The PDK used here is ASAP7 with modified .lib files: the timing, capacitance and power values were changed, while the .lef, .gds and wire RC files are unchanged. All results below are for the modified .lib, and differ from what the original PDK gives.

--- src/rtl/wb_uart_pkg.sv ---
// Shared definitions for the UART-to-Wishbone bridge reply path:
// ASCII framing constants, hex digit encoding and the reply FSM state type.
package wb_uart_pkg;

   localparam logic [7:0] CH_EQ   = 8'h3D;
   localparam logic [7:0] CH_BANG = 8'h21;
   localparam logic [7:0] CH_CR   = 8'h0D;
   localparam logic [7:0] CH_LF   = 8'h0A;

   typedef enum logic [1:0] {
      ST_IDLE,
      ST_WAIT_FREE,
      ST_SEND,
      ST_GUARD
   } reply_state_t;

   // Upper selects 'A'-'F' versus 'a'-'f' for nibbles 10..15.
   function automatic logic [7:0] nibble_to_ascii(input logic [3:0] nib, input logic upper);
      logic [7:0] base;
      base = upper ? 8'h41 : 8'h61;
      if (nib < 4'd10) begin
         return 8'h30 + {4'h0, nib};
      end
      return base + {4'h0, nib} - 8'd10;
   endfunction

endpackage

--- src/rtl/wb_hex_reply_tx.sv ---
// Streams one completed bus read to the UART transmitter as an ASCII hex line:
// "<ADDR>=<DATA>\r\n" on success, "!<ADDR>\r\n" on bus error.
module wb_hex_reply_tx
   import wb_uart_pkg::*;
#(
   parameter int ADDR_W     = 8,
   parameter int DATA_W     = 8,
   parameter int UPPERCASE  = 1,
   parameter int BUSY_GUARD = 2
) (
   input  logic              i_clk,
   input  logic              i_reset,
   input  logic              i_valid,
   input  logic [ADDR_W-1:0] i_addr,
   input  logic [DATA_W-1:0] i_data,
   input  logic              i_err,
   output logic              o_ready,
   output logic [7:0]        o_tx_data,
   output logic              o_tx_valid,
   input  logic              i_tx_busy,
   output logic              o_active
);

   localparam int   ADDR_DIG = ADDR_W / 4;
   localparam int   DATA_DIG = DATA_W / 4;
   localparam int   IDX_W    = $clog2(ADDR_DIG + DATA_DIG + 4);
   localparam int   GUARD_W  = (BUSY_GUARD > 0) ? $clog2(BUSY_GUARD + 1) : 1;
   localparam int   LAST_N   = ADDR_DIG + DATA_DIG + 2;
   localparam int   LAST_E   = ADDR_DIG + 2;
   localparam logic UPPER    = (UPPERCASE != 0);

   reply_state_t      r_state;
   reply_state_t      w_next_state;
   logic [ADDR_W-1:0] r_addr;
   logic [DATA_W-1:0] r_data;
   logic              r_err;
   logic [IDX_W-1:0]  r_idx;
   logic [GUARD_W-1:0] r_guard;
   logic              r_ready;

   logic              w_accept;
   logic              w_last;
   logic              w_guard_done;
   logic [7:0]        w_char;

   assign w_accept     = i_valid & r_ready;
   assign w_last       = r_err ? (int'(r_idx) == LAST_E) : (int'(r_idx) == LAST_N);
   assign w_guard_done = (r_guard == '0) && !i_tx_busy;

   // NOTE: sequential state uses non-blocking assignments so every register
   // samples pre-edge values, independent of process ordering.
   always_ff @(posedge i_clk or posedge i_reset) begin
      if (i_reset) begin
         r_state <= ST_IDLE;
      end else begin
         r_state <= w_next_state;
      end
   end

   // NOTE: combinational blocks assign a default first so no path infers a latch.
   always_comb begin
      w_next_state = r_state;
      case (r_state)
         ST_IDLE:      if (w_accept)   w_next_state = ST_WAIT_FREE;
         ST_WAIT_FREE: if (!i_tx_busy) w_next_state = ST_SEND;
         ST_SEND:                      w_next_state = ST_GUARD;
         ST_GUARD:     if (w_guard_done) w_next_state = w_last ? ST_IDLE : ST_WAIT_FREE;
         default:                      w_next_state = ST_IDLE;
      endcase
   end

   // NOTE: every register here is a flop with a defined reset value; an abort
   // mid-frame leaves nothing stale that could leak into the next frame.
   always_ff @(posedge i_clk or posedge i_reset) begin
      if (i_reset) begin
         r_addr  <= '0;
         r_data  <= '0;
         r_err   <= 1'b0;
         r_idx   <= '0;
         r_guard <= '0;
         r_ready <= 1'b1;
      end else begin
         r_ready <= (w_next_state == ST_IDLE);
         case (r_state)
            ST_IDLE: begin
               if (w_accept) begin
                  r_addr <= i_addr;
                  r_data <= i_data;
                  r_err  <= i_err;
                  r_idx  <= '0;
               end
            end
            ST_SEND: r_guard <= GUARD_W'(BUSY_GUARD);
            ST_GUARD: begin
               // A busy transmitter cuts the guard short; we then only wait for it to go idle.
               if (w_guard_done) begin
                  r_idx <= r_idx + IDX_W'(1);
               end else if (i_tx_busy) begin
                  r_guard <= '0;
               end else begin
                  r_guard <= r_guard - GUARD_W'(1);
               end
            end
            default: ;
         endcase
      end
   end

   // Character at the current index; digits are taken MSN first from the shadow regs.
   always_comb begin
      int idx;
      int pos;
      idx    = int'(r_idx);
      pos    = 0;
      w_char = 8'h00;
      if (r_err) begin
         if (idx == 0) begin
            w_char = CH_BANG;
         end else if (idx <= ADDR_DIG) begin
            pos    = ADDR_DIG - idx;
            w_char = nibble_to_ascii(4'(r_addr >> (4 * pos)), UPPER);
         end else if (idx == ADDR_DIG + 1) begin
            w_char = CH_CR;
         end else begin
            w_char = CH_LF;
         end
      end else begin
         if (idx < ADDR_DIG) begin
            pos    = ADDR_DIG - 1 - idx;
            w_char = nibble_to_ascii(4'(r_addr >> (4 * pos)), UPPER);
         end else if (idx == ADDR_DIG) begin
            w_char = CH_EQ;
         end else if (idx <= ADDR_DIG + DATA_DIG) begin
            pos    = ADDR_DIG + DATA_DIG - idx;
            w_char = nibble_to_ascii(4'(r_data >> (4 * pos)), UPPER);
         end else if (idx == ADDR_DIG + DATA_DIG + 1) begin
            w_char = CH_CR;
         end else begin
            w_char = CH_LF;
         end
      end
   end

   always_comb begin
      o_tx_valid = (r_state == ST_SEND);
      o_tx_data  = (r_state == ST_SEND) ? w_char : 8'h00;
      o_active   = (r_state != ST_IDLE);
      o_ready    = r_ready;
   end

endmodule

--- config.mk ---
export PLATFORM = asap7
export DESIGN_NAME = wb_hex_reply_tx
export DESIGN_NICKNAME = d
export VERILOG_FILES = /design/src/rtl/wb_uart_pkg.sv /design/src/rtl/wb_hex_reply_tx.sv
export SDC_FILE = /design/constraint.sdc
export NUM_CORES = 1
export LEC_CHECK = 0
export ABC_CLOCK_PERIOD_IN_PS = 520
export BUFFER_PORTS_ARGS = -buffer_cell BUFx2_ASAP7_75t_R
export CORE_MARGIN = 1
export CORE_UTILIZATION = 57
export CORNER = TC
export DETAILED_ROUTE_END_ITERATION = 16
export HOLD_SLACK_MARGIN = 3.0
export PLACE_DENSITY = 0.81
export SLEW_MARGIN = 20
export SYNTH_ARGS = -nofsm -noshare
export SYNTH_HDL_FRONTEND = slang
export SYNTH_SLANG_ARGS = --single-unit
export TC_NLDM_LIB_FILES = /design/modified/asap7sc7p5t_AO_RVT_TT_nldm_211120.lib /design/modified/asap7sc7p5t_INVBUF_RVT_TT_nldm_220122.lib /design/modified/asap7sc7p5t_OA_RVT_TT_nldm_211120.lib /design/modified/asap7sc7p5t_SIMPLE_RVT_TT_nldm_211120.lib /design/modified/asap7sc7p5t_SEQ_RVT_TT_nldm_220123.lib
--- constraint.sdc ---
# times in ps, capacitances in fF
create_clock -name i_clk -period 520 [get_ports i_clk]
set_input_delay 0 -clock i_clk [delete_from_list [all_inputs] [get_ports i_clk]]
set_output_delay 0 -clock i_clk [all_outputs]
set_load 1 [all_outputs]
--- asap7_excerpts/config.mk ---
# Excerpt of asap7/config.mk
# The design's config.mk overrides what is set with ?=.
export DONT_USE_CELLS          = *x1p*_ASAP7* *xp*_ASAP7*
export DONT_USE_CELLS          += SDF* ICG*
export IO_PLACER_H             ?= M4
export IO_PLACER_V             ?= M5
export MIN_ROUTING_LAYER       ?= M2
export MIN_CLK_ROUTING_LAYER   ?= M4
export MAX_ROUTING_LAYER       ?= M7
--- asap7_excerpts/tech.lef ---
# Excerpt of asap7/lef/asap7_tech_1x_201209.lef
LAYER M1
  TYPE ROUTING ;
  DIRECTION VERTICAL ;
  PITCH 0.036 ;
  WIDTH 0.018 ;
END M1
LAYER M2
  TYPE ROUTING ;
  DIRECTION HORIZONTAL ;
  WIDTH 0.018 ;
  PITCH 0.045 0.036 ;
END M2
LAYER M3
  TYPE ROUTING ;
  DIRECTION VERTICAL ;
  PITCH 0.036 ;
  WIDTH 0.018 ;
END M3
LAYER M4
  TYPE ROUTING ;
  DIRECTION HORIZONTAL ;
  PITCH 0.048 ;
  WIDTH 0.024 ;
END M4
LAYER M5
  TYPE ROUTING ;
  DIRECTION VERTICAL ;
  PITCH 0.048 ;
  WIDTH 0.024 ;
END M5
LAYER M6
  TYPE ROUTING ;
  DIRECTION HORIZONTAL ;
  PITCH 0.064 ;
  WIDTH 0.032 ;
END M6
LAYER M7
  TYPE ROUTING ;
  DIRECTION VERTICAL ;
  PITCH 0.064 ;
  WIDTH 0.032 ;
  TYPE ROUTING ;
  DIRECTION VERTICAL ;
END M7
# Excerpt of asap7/lef/asap7sc7p5t_28_R_1x_220121a.lef
SITE asap7sc7p5t
  CLASS CORE ;
  SIZE 0.054 BY 0.270 ;
END asap7sc7p5t
--- asap7_excerpts/setRC.tcl ---
# Excerpt of asap7/setRC.tcl
# Resistance in kohm and capacitance in fF, per um of wire. Final timing uses extracted values instead.
set_layer_rc -layer M2 -resistance 4.62311E-02 -capacitance 1.84542E-01
set_layer_rc -layer M3 -resistance 3.63251E-02 -capacitance 1.53955E-01
set_layer_rc -layer M4 -resistance 2.03083E-02 -capacitance 1.89434E-01
set_layer_rc -layer M5 -resistance 1.93005E-02 -capacitance 1.71593E-01
set_layer_rc -layer M6 -resistance 1.18619E-02 -capacitance 1.76146E-01
set_layer_rc -layer M7 -resistance 1.25311E-02 -capacitance 1.47030E-01
set_wire_rc -signal -resistance 3.23151E-02 -capacitance 1.73323E-01
set_wire_rc -clock -resistance 5.13971E-02 -capacitance 1.44549E-01
--- asap7_excerpts/modified/cells.lib ---
/* modified .lib (not the original values) */
/* An excerpt, not the whole library; the values are the modified ones that the flow read. Cells:
   for some kinds of gate, the type with the most total area after synthesis. Some cells of the
   worst setup path after layout are included. Some of that path's arcs have their delay table, with
   only the index points near the path's slews and loads. Where several tables fit an arc's edges,
   the slowest sets its delay; tables that set no delay on this path are left out. Further tables
   are examples, with their first few index points only. Units and nominal conditions, the same in
   each file, are given once. Other cells, attributes and tables are omitted. */
/* /design/modified/asap7sc7p5t_AO_RVT_TT_nldm_211120.lib (modified) */
library (asap7sc7p5t_AO_RVT_TT_nldm_211120) {
  delay_model : table_lookup;
  capacitive_load_unit (1,ff);
  leakage_power_unit : "1pW";
  time_unit : "1ps";
  voltage_unit : "1V";
  input_threshold_pct_fall : 50;
  input_threshold_pct_rise : 50;
  nom_voltage : 0.7;
  output_threshold_pct_fall : 50;
  output_threshold_pct_rise : 50;
  slew_lower_threshold_pct_fall : 10;
  slew_lower_threshold_pct_rise : 10;
  slew_upper_threshold_pct_fall : 90;
  slew_upper_threshold_pct_rise : 90;
  lu_table_template (delay_template_7x7_x1) {
    variable_1 : input_net_transition;
    variable_2 : total_output_net_capacitance;
  }
  cell (AO21x1_ASAP7_75t_R) {
    area : 0.08748;
    leakage_power () {
      value : 126.186;
    }
    pin (Y) {
      direction : output;
      function : "(A1 * A2) + (B)";
      max_capacitance : 46.08;
      timing () {
        related_pin : "B";
        timing_sense : positive_unate;
        timing_type : combinational;
        when : "(!A1 * A2)";
        cell_fall (delay_template_7x7_x1) {
          index_1 ("10, 20, 40");
          index_2 ("0.72, 1.44");
          values ( \
            "24.0437, 27.3698", \
            "26.833, 30.137", \
            "31.5465, 34.9619" \
          );
        }
      }
    }
    pin (A1) {
      direction : input;
      capacitance : 0.517103;
      rise_capacitance : 0.517103;
      fall_capacitance : 0.509155;
    }
    pin (A2) {
      direction : input;
      capacitance : 0.530119;
      rise_capacitance : 0.530119;
      fall_capacitance : 0.529737;
    }
    pin (B) {
      direction : input;
      capacitance : 0.530785;
      rise_capacitance : 0.524994;
      fall_capacitance : 0.530785;
    }
  }
}
/* /design/modified/asap7sc7p5t_INVBUF_RVT_TT_nldm_220122.lib (modified) */
library (asap7sc7p5t_INVBUF_RVT_TT_nldm_211120) {
  lu_table_template (delay_template_7x7_x1) {
    variable_1 : input_net_transition;
    variable_2 : total_output_net_capacitance;
  }
  cell (BUFx2_ASAP7_75t_R) {
    area : 0.0729;
    leakage_power () {
      value : 200.546;
    }
    pin (Y) {
      direction : output;
      function : "A";
      max_capacitance : 92.16;
    }
    pin (A) {
      direction : input;
      capacitance : 0.603735;
      rise_capacitance : 0.603735;
      fall_capacitance : 0.60368;
    }
  }
  cell (BUFx3_ASAP7_75t_R) {
    area : 0.08748;
    pin (Y) {
      direction : output;
      function : "A";
      max_capacitance : 92.16;
      timing () {
        related_pin : "A";
        timing_sense : positive_unate;
        timing_type : combinational;
        cell_fall (delay_template_7x7_x1) {
          index_1 ("20, 40, 80");
          index_2 ("1.44, 2.88");
          values ( \
            "33.6944, 37.0817", \
            "43.1898, 46.7531", \
            "56.3071, 60.1406" \
          );
        }
      }
    }
    pin (A) {
      direction : input;
      capacitance : 0.711437;
      rise_capacitance : 0.711437;
      fall_capacitance : 0.71141;
    }
  }
  cell (INVx1_ASAP7_75t_R) {
    area : 0.04374;
    leakage_power () {
      value : 42.4618;
    }
    pin (Y) {
      direction : output;
      function : "!A";
      max_capacitance : 46.08;
      timing () {
        related_pin : "A";
        timing_sense : negative_unate;
        timing_type : combinational;
        cell_rise (delay_template_7x7_x1) {
          index_1 ("5, 10");
          index_2 ("0.72, 1.44, 2.88");
          values ( \
            "10.3607, 14.7619, 23.3633", \
            "13.049, 17.4239, 25.9693" \
          );
        }
      }
    }
    pin (A) {
      direction : input;
      capacitance : 0.663323;
      rise_capacitance : 0.663323;
      fall_capacitance : 0.663022;
    }
  }
}
/* /design/modified/asap7sc7p5t_OA_RVT_TT_nldm_211120.lib (modified) */
library (asap7sc7p5t_OA_RVT_TT_nldm_211120) {
  lu_table_template (delay_template_7x7_x1) {
    variable_1 : input_net_transition;
    variable_2 : total_output_net_capacitance;
  }
  power_lut_template (power_template_7x7_x1) {
    variable_1 : input_transition_time;
    variable_2 : total_output_net_capacitance;
  }
  cell (OA21x2_ASAP7_75t_R) {
    area : 0.10206;
    leakage_power () {
      value : 318.301;
    }
    pin (Y) {
      direction : output;
      function : "(A1 * B) + (A2 * B)";
      max_capacitance : 92.16;
      internal_power () {
        related_pin : "B";
        when : "(!A1 * A2)";
        rise_power (power_template_7x7_x1) {
          index_1 ("5, 10");
          index_2 ("1.44, 2.88, 5.76");
          values ( \
            "0.142455, 0.149339, 0.156323", \
            "0.139418, 0.146094, 0.153257" \
          );
        }
      }
    }
    pin (A1) {
      direction : input;
      capacitance : 0.621246;
      rise_capacitance : 0.612802;
      fall_capacitance : 0.621246;
    }
    pin (A2) {
      direction : input;
      capacitance : 0.655078;
      rise_capacitance : 0.653995;
      fall_capacitance : 0.655078;
    }
    pin (B) {
      direction : input;
      capacitance : 0.641372;
      rise_capacitance : 0.641372;
      fall_capacitance : 0.632924;
    }
  }
  cell (OA221x2_ASAP7_75t_R) {
    area : 0.23328;
    pin (Y) {
      direction : output;
      function : "(A1 * B1 * C) + (A1 * B2 * C) + (A2 * B1 * C) + (A2 * B2 * C)";
      max_capacitance : 92.16;
      timing () {
        related_pin : "A1";
        timing_sense : positive_unate;
        timing_type : combinational;
        when : "(!A2 * B1 * B2 * C)";
        cell_fall (delay_template_7x7_x1) {
          index_1 ("10, 20");
          index_2 ("1.44, 2.88");
          values ( \
            "63.6642, 70.3525", \
            "67.9761, 74.6415" \
          );
        }
      }
    }
    pin (A1) {
      direction : input;
      capacitance : 0.96998;
      rise_capacitance : 0.96998;
      fall_capacitance : 0.960411;
    }
    pin (A2) {
      direction : input;
      capacitance : 1.03948;
      rise_capacitance : 1.03948;
      fall_capacitance : 1.02154;
    }
    pin (B1) {
      direction : input;
      capacitance : 0.949305;
      rise_capacitance : 0.949305;
      fall_capacitance : 0.941027;
    }
    pin (B2) {
      direction : input;
      capacitance : 1.02206;
      rise_capacitance : 1.02206;
      fall_capacitance : 1.0058;
    }
    pin (C) {
      direction : input;
      capacitance : 1.0059;
      rise_capacitance : 1.00531;
      fall_capacitance : 1.0059;
    }
  }
}
/* /design/modified/asap7sc7p5t_SIMPLE_RVT_TT_nldm_211120.lib (modified) */
library (asap7sc7p5t_SIMPLE_RVT_TT_nldm_211120) {
  lu_table_template (delay_template_7x7_x1) {
    variable_1 : input_net_transition;
    variable_2 : total_output_net_capacitance;
  }
  power_lut_template (power_template_7x7_x1) {
    variable_1 : input_transition_time;
    variable_2 : total_output_net_capacitance;
  }
  cell (AND2x2_ASAP7_75t_R) {
    area : 0.08748;
    leakage_power () {
      value : 167.76;
    }
    pin (Y) {
      direction : output;
      function : "(A * B)";
      max_capacitance : 92.16;
      timing () {
        related_pin : "B";
        timing_sense : positive_unate;
        timing_type : combinational;
        cell_fall (delay_template_7x7_x1) {
          index_1 ("40, 80, 160");
          index_2 ("1.44, 2.88");
          values ( \
            "44.3989, 49.0051", \
            "57.5015, 62.4086", \
            "75.8946, 81.3809" \
          );
        }
      }
    }
    pin (A) {
      direction : input;
      capacitance : 0.43016;
      rise_capacitance : 0.43016;
      fall_capacitance : 0.418392;
    }
    pin (B) {
      direction : input;
      capacitance : 0.468427;
      rise_capacitance : 0.468162;
      fall_capacitance : 0.468427;
    }
  }
  cell (NAND2x1_ASAP7_75t_R) {
    area : 0.08748;
    leakage_power () {
      value : 114.044;
    }
    pin (Y) {
      direction : output;
      function : "(!A) + (!B)";
      max_capacitance : 46.08;
      internal_power () {
        related_pin : "B";
        rise_power (power_template_7x7_x1) {
          index_1 ("5, 10, 20");
          index_2 ("0.72, 1.44");
          values ( \
            "0.151238, 0.157254", \
            "0.145288, 0.150002", \
            "0.139402, 0.142989" \
          );
        }
      }
    }
    pin (A) {
      direction : input;
      capacitance : 0.881263;
      rise_capacitance : 0.881263;
      fall_capacitance : 0.849034;
    }
    pin (B) {
      direction : input;
      capacitance : 0.881395;
      rise_capacitance : 0.88007;
      fall_capacitance : 0.881395;
    }
  }
  cell (NAND2x2_ASAP7_75t_R) {
    area : 0.1458;
    pin (Y) {
      direction : output;
      function : "(!A) + (!B)";
      max_capacitance : 92.16;
      timing () {
        related_pin : "B";
        timing_sense : negative_unate;
        timing_type : combinational;
        cell_fall (delay_template_7x7_x1) {
          index_1 ("20, 40");
          index_2 ("2.88, 5.76, 11.52");
          values ( \
            "20.7084, 27.8947, 40.6857", \
            "26.6234, 36.4073, 51.3672" \
          );
        }
      }
    }
    pin (A) {
      direction : input;
      capacitance : 1.71062;
      rise_capacitance : 1.71062;
      fall_capacitance : 1.64431;
    }
    pin (B) {
      direction : input;
      capacitance : 1.81517;
      rise_capacitance : 1.81394;
      fall_capacitance : 1.81517;
    }
  }
  cell (NOR2x1_ASAP7_75t_R) {
    area : 0.08748;
    leakage_power () {
      value : 150.175;
    }
    pin (Y) {
      direction : output;
      function : "(!A * !B)";
      max_capacitance : 46.08;
      timing () {
        related_pin : "A";
        timing_sense : negative_unate;
        timing_type : combinational;
        cell_rise (delay_template_7x7_x1) {
          index_1 ("5, 10");
          index_2 ("0.72, 1.44, 2.88");
          values ( \
            "12.3449, 16.0767, 23.4285", \
            "14.3448, 18.1061, 25.4961" \
          );
        }
      }
    }
    pin (A) {
      direction : input;
      capacitance : 1.0314;
      rise_capacitance : 0.992655;
      fall_capacitance : 1.0314;
    }
    pin (B) {
      direction : input;
      capacitance : 1.0477;
      rise_capacitance : 1.0477;
      fall_capacitance : 1.04515;
    }
  }
  cell (OR2x2_ASAP7_75t_R) {
    area : 0.08748;
    leakage_power () {
      value : 265.829;
    }
    pin (Y) {
      direction : output;
      function : "(A) + (B)";
      max_capacitance : 92.16;
    }
    pin (A) {
      direction : input;
      capacitance : 0.57259;
      rise_capacitance : 0.559868;
      fall_capacitance : 0.57259;
    }
    pin (B) {
      direction : input;
      capacitance : 0.588463;
      rise_capacitance : 0.588463;
      fall_capacitance : 0.587102;
    }
  }
  cell (OR3x1_ASAP7_75t_R) {
    area : 0.08748;
    pin (Y) {
      direction : output;
      function : "(A) + (B) + (C)";
      max_capacitance : 46.08;
      timing () {
        related_pin : "A";
        timing_sense : positive_unate;
        timing_type : combinational;
        cell_fall (delay_template_7x7_x1) {
          index_1 ("20, 40, 80");
          index_2 ("1.44, 2.88");
          values ( \
            "62.8291, 74.0062", \
            "73.3248, 84.6227", \
            "88.9275, 100.545" \
          );
        }
      }
    }
    pin (A) {
      direction : input;
      capacitance : 0.668405;
      rise_capacitance : 0.668405;
      fall_capacitance : 0.666036;
    }
    pin (B) {
      direction : input;
      capacitance : 0.62496;
      rise_capacitance : 0.61217;
      fall_capacitance : 0.62496;
    }
    pin (C) {
      direction : input;
      capacitance : 0.625283;
      rise_capacitance : 0.611299;
      fall_capacitance : 0.625283;
    }
  }
  cell (TIEHIx1_ASAP7_75t_R) {
    area : 0.04374;
    leakage_power () {
      value : 1.2451;
    }
    pin (H) {
      direction : output;
      function : "1";
    }
  }
  cell (XNOR2x2_ASAP7_75t_R) {
    area : 0.16038;
    leakage_power () {
      value : 307.498;
    }
    pin (Y) {
      direction : output;
      function : "(A * B) + (!A * !B)";
      max_capacitance : 92.16;
      timing () {
        related_pin : "A";
        timing_sense : positive_unate;
        timing_type : combinational;
        when : "B";
        cell_rise (delay_template_7x7_x1) {
          index_1 ("5, 10, 20");
          index_2 ("1.44, 2.88, 5.76");
          values ( \
            "24.1316, 28.2042, 35.1981", \
            "25.404, 29.476, 36.4713", \
            "27.8814, 31.9399, 38.9092" \
          );
        }
      }
    }
    pin (A) {
      direction : input;
      capacitance : 0.768397;
      rise_capacitance : 0.76503;
      fall_capacitance : 0.768397;
    }
    pin (B) {
      direction : input;
      capacitance : 0.742875;
      rise_capacitance : 0.742875;
      fall_capacitance : 0.660258;
    }
  }
}
/* /design/modified/asap7sc7p5t_SEQ_RVT_TT_nldm_220123.lib (modified) */
library (asap7sc7p5t_SEQ_RVT_TT_nldm_220123) {
  lu_table_template (delay_template_7x7) {
    variable_1 : input_net_transition;
    variable_2 : total_output_net_capacitance;
  }
  power_lut_template (passive_power_template_7x1) {
    variable_1 : input_transition_time;
  }
  cell (DFFASRHQNx1_ASAP7_75t_R) {
    area : 0.37908;
    leakage_power () {
      value : 297.212;
    }
    pin (QN) {
      direction : output;
      function : "IQN";
      max_capacitance : 46.08;
      timing () {
        related_pin : "CLK";
        timing_sense : non_unate;
        timing_type : rising_edge;
        cell_rise (delay_template_7x7) {
          index_1 ("40, 80");
          index_2 ("5.76, 11.52");
          values ( \
            "122.992, 156.249", \
            "133.818, 167.099" \
          );
        }
      }
    }
    pin (CLK) {
      direction : input;
      capacitance : 0.523076;
      rise_capacitance : 0.523076;
      fall_capacitance : 0.521038;
      internal_power () {
        when : "(!D * !RESETN * !SETN * !QN)";
        rise_power (passive_power_template_7x1) {
          index_1 ("5, 10");
          values ( \
            "0.323087, 0.319571" \
          );
        }
      }
    }
    pin (D) {
      direction : input;
      capacitance : 0.634697;
      rise_capacitance : 0.634697;
      fall_capacitance : 0.631393;
    }
    pin (RESETN) {
      direction : input;
      capacitance : 0.835963;
      rise_capacitance : 0.835963;
      fall_capacitance : 0.833176;
    }
    pin (SETN) {
      direction : input;
      capacitance : 1.21978;
      rise_capacitance : 1.21728;
      fall_capacitance : 1.21978;
    }
    ff (IQN,IQNN) {
      clear : "!SETN";
      clocked_on : "CLK";
      next_state : "!D";
      preset : "!RESETN";
    }
  }
}
The following results are with the modified .lib, not the original.
# Yosys cells after proc, flatten, opt, wreduce, memory -nomap -nowiden
# Cells that the tools add are included.
[op_classes] addsub=14 order_cmp=6 n_eq_ne=11 shifts=3 muxes=39 bitwise=1 reduce_logical=12
[ops] op="8-bit two-way mux" n=13
[ops] op="8-bit by 32-bit >> shifter with 4-bit output" n=3
[ops] op="7-bit by 4-bit adder with 8-bit output, first input constant" n=3
[ops] op="8-bit by 4-bit subtractor with 8-bit output, second input constant" n=3
[ops] op="6-bit by 4-bit adder with 7-bit output, first input constant" n=3
[ops] op="1-bit two-way mux" n=14
[ops] op="3-bit == test, second input constant" n=4
[ops] op="4-bit less-than comparator, second input constant" n=3
[ops] op="3-bit two-way mux" n=4
[ops] op="2-bit two-way mux" n=5
[ops] op="2-bit case mux with 4 select lines" n=1
[ops] op="2-bit zero test" n=3
[ops] op="2-bit != test, second input constant" n=3
[ops] op="3-bit case mux with 2 select lines" n=1
[ops] op="2-bit nonzero test" n=3
[ops] op="2-bit == test, second input constant" n=2
[ops] op="2-bit case mux with 2 select lines" n=1
[ops] op="2-bit AND reduction" n=2
[ops] op="1-bit by 3-bit subtractor with 4-bit output, first input constant" n=1
[ops] op="2-bit by 3-bit subtractor with 4-bit output, first input constant" n=1
[ops] op="3-bit by 3-bit subtractor with 4-bit output, first input constant" n=1
[ops] op="3-bit by 1-bit adder with 3-bit output, second input constant" n=1
[ops] op="3-bit by 2-bit == test with 1-bit output, second input constant" n=1
[ops] op="3-bit by 2-bit <= comparator with 1-bit output, second input constant" n=1
[ops] op="other kinds (9)" n=9
[word_totals] ff_bits=25 input_bits=21 out_inout_bits=11 wordCells=93

# Depth between registers and ports, before layout
[depth] word_depth=14 ltp_mapped=8 depth_no_buf=6

# Worst setup path before layout
# Ideal clock, no wire load.
[synth_path] path_kind="flip-flop to output port" from="register r_idx[0]" to="output o_tx_data[2]" arrival_time_ps=458.2 path_slack_ps=61.8 path_stages_with_launch=7 n_path_buf=0 path_cell_list="DFFASRHQNx1 OR2x6 OR3x1 AO21x1 OA21x2 OA211x2 OA21x2"
[synth_via] elab_chain_cells=14
[synth_rtl] item="from (decl)" line_no="wb_hex_reply_tx.sv:37" text="logic [IDX_W-1:0] r_idx;"
[synth_rtl] item="from (signal assigned)" line_no="wb_hex_reply_tx.sv:97" text="r_idx <= r_idx + IDX_W'(1);"
[synth_rtl] item="branches (longest 12 deep; another with 7-bit by 4-bit adder with 8-bit output)"
[synth_rtl] item="8-bit two-way mux *" line_no="wb_hex_reply_tx.sv:116" text="if (r_err) begin"
[synth_rtl] item="8-bit two-way mux *" line_no="wb_hex_reply_tx.sv:146" text="o_tx_data = (r_state == ST_SEND) ? w_char : 8'h00;"
[synth_rtl] item="to (decl)" line_no="wb_hex_reply_tx.sv:18" text="output logic [7:0] o_tx_data,"
# Every way passes the cells marked *. The select of a mux whose other input is x is not followed.

# Final worst setup path
[layout_path] from="register r_idx[0]" to="output o_tx_data[1]"
# The elaborated chain is that of the path after synthesis.

# Cells and area after synthesis, for the excerpt's cell types
[synth_cells_by_type] cell_type="DFFASRHQNx1" n=25 total_area_um2=9.477
[synth_cells_by_type] cell_type="OA21x2" n=25 total_area_um2=2.552
[synth_cells_by_type] cell_type="NAND2x1" n=23 total_area_um2=2.012
[synth_cells_by_type] cell_type="AO21x1" n=21 total_area_um2=1.837
[synth_cells_by_type] cell_type="AND2x2" n=16 total_area_um2=1.400
[synth_cells_by_type] cell_type="NOR2x1" n=10 total_area_um2=0.875
[synth_cells_by_type] cell_type="INVx1" n=16 total_area_um2=0.700
[synth_cells_by_type] cell_type="BUFx2" n=8 total_area_um2=0.583
[synth_cells_by_type] cell_type="OR2x2" n=5 total_area_um2=0.437
[synth_cells_by_type] cell_type="OR3x1" n=4 total_area_um2=0.350
[synth_cells_by_type] cell_type="XNOR2x2" n=2 total_area_um2=0.321
[synth_cells_by_type] cell_type="OA221x2" n=1 total_area_um2=0.233
[synth_cells_by_type] cell_type="NAND2x2" n=1 total_area_um2=0.146
[synth_cells_by_type] cell_type="TIEHIx1" n=1 total_area_um2=0.044
[synth_cells_by_type] cell_type="other types (17)" n=49 total_area_um2=6.022
[synth_cells_by_type] cell_type="all cells" n=207 total_area_um2=26.988

# Cell delays on the worst setup path of the routed design
# With extracted wires. A load is pins plus wire; the timer also models wire resistance, so a delay can differ from the table's value at that load.
[layout_launch] path_kind="flip-flop to output port" launch_clk_at_ps=79.5
[layout_arcs] cell_type="DFFASRHQNx1" arc="CLK -> QN" edges="rise -> rise" wire_delay_in_ps=0.0 in_slew_ps=66.8 fanout=6 output_load_fF=5.94 cell_delay_ps=131.0
[layout_arcs] cell_type="BUFx3" arc="A -> Y" edges="rise -> rise" wire_delay_in_ps=0.5 in_slew_ps=90.7 fanout=2 output_load_fF=3.50 cell_delay_ps=57.2
[layout_arcs] cell_type="NAND2x2" arc="B -> Y" edges="rise -> fall" wire_delay_in_ps=0.3 in_slew_ps=26.0 fanout=4 output_load_fF=3.46 cell_delay_ps=24.0
[layout_arcs] cell_type="OR3x1" arc="A -> Y" edges="fall -> fall" wire_delay_in_ps=0.3 in_slew_ps=31.3 fanout=3 output_load_fF=2.34 cell_delay_ps=75.7
[layout_arcs] cell_type="AND2x2" arc="B -> Y" edges="fall -> fall" wire_delay_in_ps=0.1 in_slew_ps=44.8 fanout=1 output_load_fF=0.81 cell_delay_ps=43.9
[layout_arcs] cell_type="OA211x2" arc="A1 -> Y" edges="fall -> fall" wire_delay_in_ps=0.1 in_slew_ps=12.8 fanout=1 output_load_fF=0.79 cell_delay_ps=54.4
[layout_arcs] cell_type="AO21x1" arc="B -> Y" edges="fall -> fall" wire_delay_in_ps=0.1 in_slew_ps=23.1 fanout=1 output_load_fF=1.18 cell_delay_ps=29.6
[layout_arcs] cell_type="OA221x2" arc="A1 -> Y" edges="fall -> fall" wire_delay_in_ps=0.1 in_slew_ps=14.9 fanout=1 output_load_fF=0.78 cell_delay_ps=62.7
[layout_arcs] cell_type="BUFx3" arc="A -> Y" edges="fall -> fall" wire_delay_in_ps=0.1 in_slew_ps=21.5 fanout=1 output_load_fF=1.22 cell_delay_ps=33.8
[layout_path_end] arrival_time_ps=593.6 required_ps=520.0 path_slack_ps=-73.6

The following results are with the modified .lib, not the original.
==> results.toml <==
[status]
status = "finished, violations left"
violations = "negative setup slack"

[clock_tree]
clk_pin_slew_worst_paths_ps = 67
clk_path_buf_depth = 2
clk_latency_ps = 80
cts_tree = "done"
clock-sinks = 25
cts_buffers = 3
cts_root_buf = "BUFx2"
ctsHtreeMaxLevel = 1

[synthesis]
yosysWarnings = 1
synthCells = 207
synth.top_cell.area_share = 0.3512
synth.distinct_cells = 31
synth.area.top_cells = "DFFASRHQNx1 (35%), OA21x2 (9.5%), NAND2x1 (7.5%), AO21x1 (6.8%), AND2x2 (5.2%)"
synth_seq_cells = 25
synth_largest_area_cell = "DFFASRHQNx1"
avgSynthCellArea_um2 = 0.1304
syn_area_um2 = 26.99
yosysSeqAreaShare = 0.3512

[power_and_ir_drop]
power_uw = 485.5
power_density_nw_per_um2 = 13270
vdd_drop_max_mv = 2.998
p_leak_nw = 39.97

[routing]
vias = 2342
antenna_left = 0
wl_per_cell_um = 1.604
route.detailed.drc = 0
vias_per_cell = 6.313
drtPass1Iterations = 2
wl_m4_um = 58
drt-m2-wl_um = 215
drt-total-wl_um = 595
drt_iter0_markers = 44
wl_m3_um = 307

[sta]
finalSetupViolCount = 7
worstMarginPinSlew_ps = 130.4
setup_tns_ps = -434.5
holdWs_ps = 8.753
drv_slew = 0
clock.fmax_ghz = 1.685
hold_violations = 0
fin_crit_sh = 1.141
setup_ws_ps = -73.58
rsz0062_at_grt = "true"
slew_headroom = 0.5926
period_minus_slack_ps = 593.6
skew_ps = 6.273

[place]
gp_congestion = 0.5506
place_inst = 311
io_buffers = 30
dp_hpwl_um = 408.3

[grt]
grt_max_degree = 32
grt_first_pass_wirelength_um = 993
grtUsageTotal = 0.09749
grt_pass1_vias = 2143
gr-total-overflow = 0

[worst_setup_path]
crit_top_cell = "BUFx3"
cp_data_arrival_time_ps = 594
cp.required_ps = 520
end_kind = "output port"
critPathMaxStageDelay_ps = 131
cp_cell_sequence = "BUFx3 -> NAND2x2 -> OR3x1 -> AND2x2 -> OA211x2 -> AO21x1 -> OA221x2 -> BUFx3"
cp_slowest_cell = "DFFASRHQNx1"
worst-path-buf-inv = 2
critPathMaxFanout = 6
start_kind = "flop"
crit_family = "compound AO/OA/AOI/OAI gates"
critPathKind = "reg2out"

[die]
start_util = 0.5876
boundaryPins = 32
fp.dieW_um = 8.880
coreArea_um2 = 45.93
fp.dieH_um = 8.880
num_rows = 25
die_area_um2 = 78.85

[cells_and_area]
n_fill_cell = 242
area_growth_pct = 35.55
drive_gt1_frac = 0.5140
antenna_cells = 0
final_nets = 343
stdcell_count = 371

[job]
max_cap_viol_count = 0

[worst_hold_path]
hp-class = "in2reg"
==> repair_timing <==
item,in CTS,in global routing
endpoints found under the setup margin,7,7
setup buffers,5,0
pin swaps,10,4
hold endpoints to repair,47,0
hold buffers,51,0
resized for setup,8,3
==> path summary, 6_finish.rpt <==
path                                  from            to  slack [ps]  cells past startpoint
worst max-delay path              r_idx[0]  o_tx_data[1]         -74                      8
worst min-delay path               i_valid    r_state[0]           9                      4
worst max register to register  r_state[0]     r_data[0]          78                      6
worst min register to register  r_state[1]    r_guard[0]         102                      1
max in group asynchronous          i_reset       o_ready         418                      5
min in group asynchronous          i_reset     r_addr[6]          13                      5
==> layout make-up <==
type                    instances  area [um^2]  area share
tie cells                      26        1.137     0.03109
repair buffers                 96        7.582      0.2073
flip-flops and latches         25        9.477      0.2591
well taps                      50        1.458     0.03986
multi-input cells             154        15.92      0.4352
clock buffers                   4       0.2916    0.007971
inverters                      16       0.7144     0.01953
==> layer usage <==
layer | share of wire | GRT usage | vias to the layer above
M1 | - | - | 912
M2 | 0.36 | 0.2243 | 1247
M3 | 0.52 | 0.2102 | 163
M4 | 0.097 | 0.01480 | 20
M5 | 0.024 | 0.01993 | 0
M6 | 0 | 0 | 0
M7 | 0 | 0 | -
==> state kept, by name, indices dropped and copies added (netlist names) <==
register / count
r_addr: 8
r_data: 8
r_idx: 3
r_guard: 2
r_state: 2
o_ready: 1
r_err: 1
==> placed cells by master, fill, tap and decap left out, drive strengths merged, types with 10 or more instances in the layout <==
master and n:
AND2 18, OA21 25, BUF 100, TIEHI 25, DFFASRHQN 25, NOR2 10, INV 16, NAND2 24
AO21 21
==> metrics by stage <==
stage	cell area [um^2]	worst slack, ps	util
detailed placement	31.80	19.59	0.6924
global placement	31.80	27.00	0.6924
global route	36.58	-89.35	0.7965
finish	36.58	-73.58	0.7965
CTS	36.48	-70.98	0.7943
floorplan	28.04	61.83	-
==> cell usage after synthesis <==
library cell / n
NAND2x2: 1
AND2x4: 2
NAND2x1: 23
AOI211x1: 2
NOR3x1: 2
AO221x1: 2
OAI22x1: 3
AO21x1: 21
AND4x1: 4
OAI21x1: 6
AND2x2: 16
DFFASRHQNx1: 25
BUFx2: 8
TIEHIx1: 1
AO32x1: 1
INVx1: 16
OR2x6: 1
TIELOx1: 1
NOR2x1: 10
XNOR2x2: 2
OA22x2: 1
AOI21x1: 6
BUFx6f: 2
AND3x1: 6
OA21x2: 25
OR2x2: 5
OR4x1: 2
OA211x2: 6
OR3x1: 4
OA221x2: 1
XOR2x2: 2
==> tightest hold or removal path, stage by stage <==
cell and delay, ps:
BUFx2 23, BUFx2 30, AND4x1 42, AO21x1 28
==> cells by family (layout without fill, tap and decap cells) <==
| kind of cell | after synthesis | count (layout) | synth area share |
|---|---|---|---|
| other cells | 2 | 26 | 0.003241 |
| xor+xnor | 4 | 4 | 0.02377 |
| flops | 25 | 25 | 0.3512 |
| buf+inv | 26 | 116 | 0.05835 |
| compound gates | 74 | 74 | 0.2988 |
| simple gates | 76 | 76 | 0.2647 |
==> report_power, final <==
part	internal, mW	switching, mW
logic	0.168	0.148
registers	0.112	0.0318
clock network	0.00736	0.0182
total	0.287	0.198
Note: power is estimated with default switching activity, not from simulation.
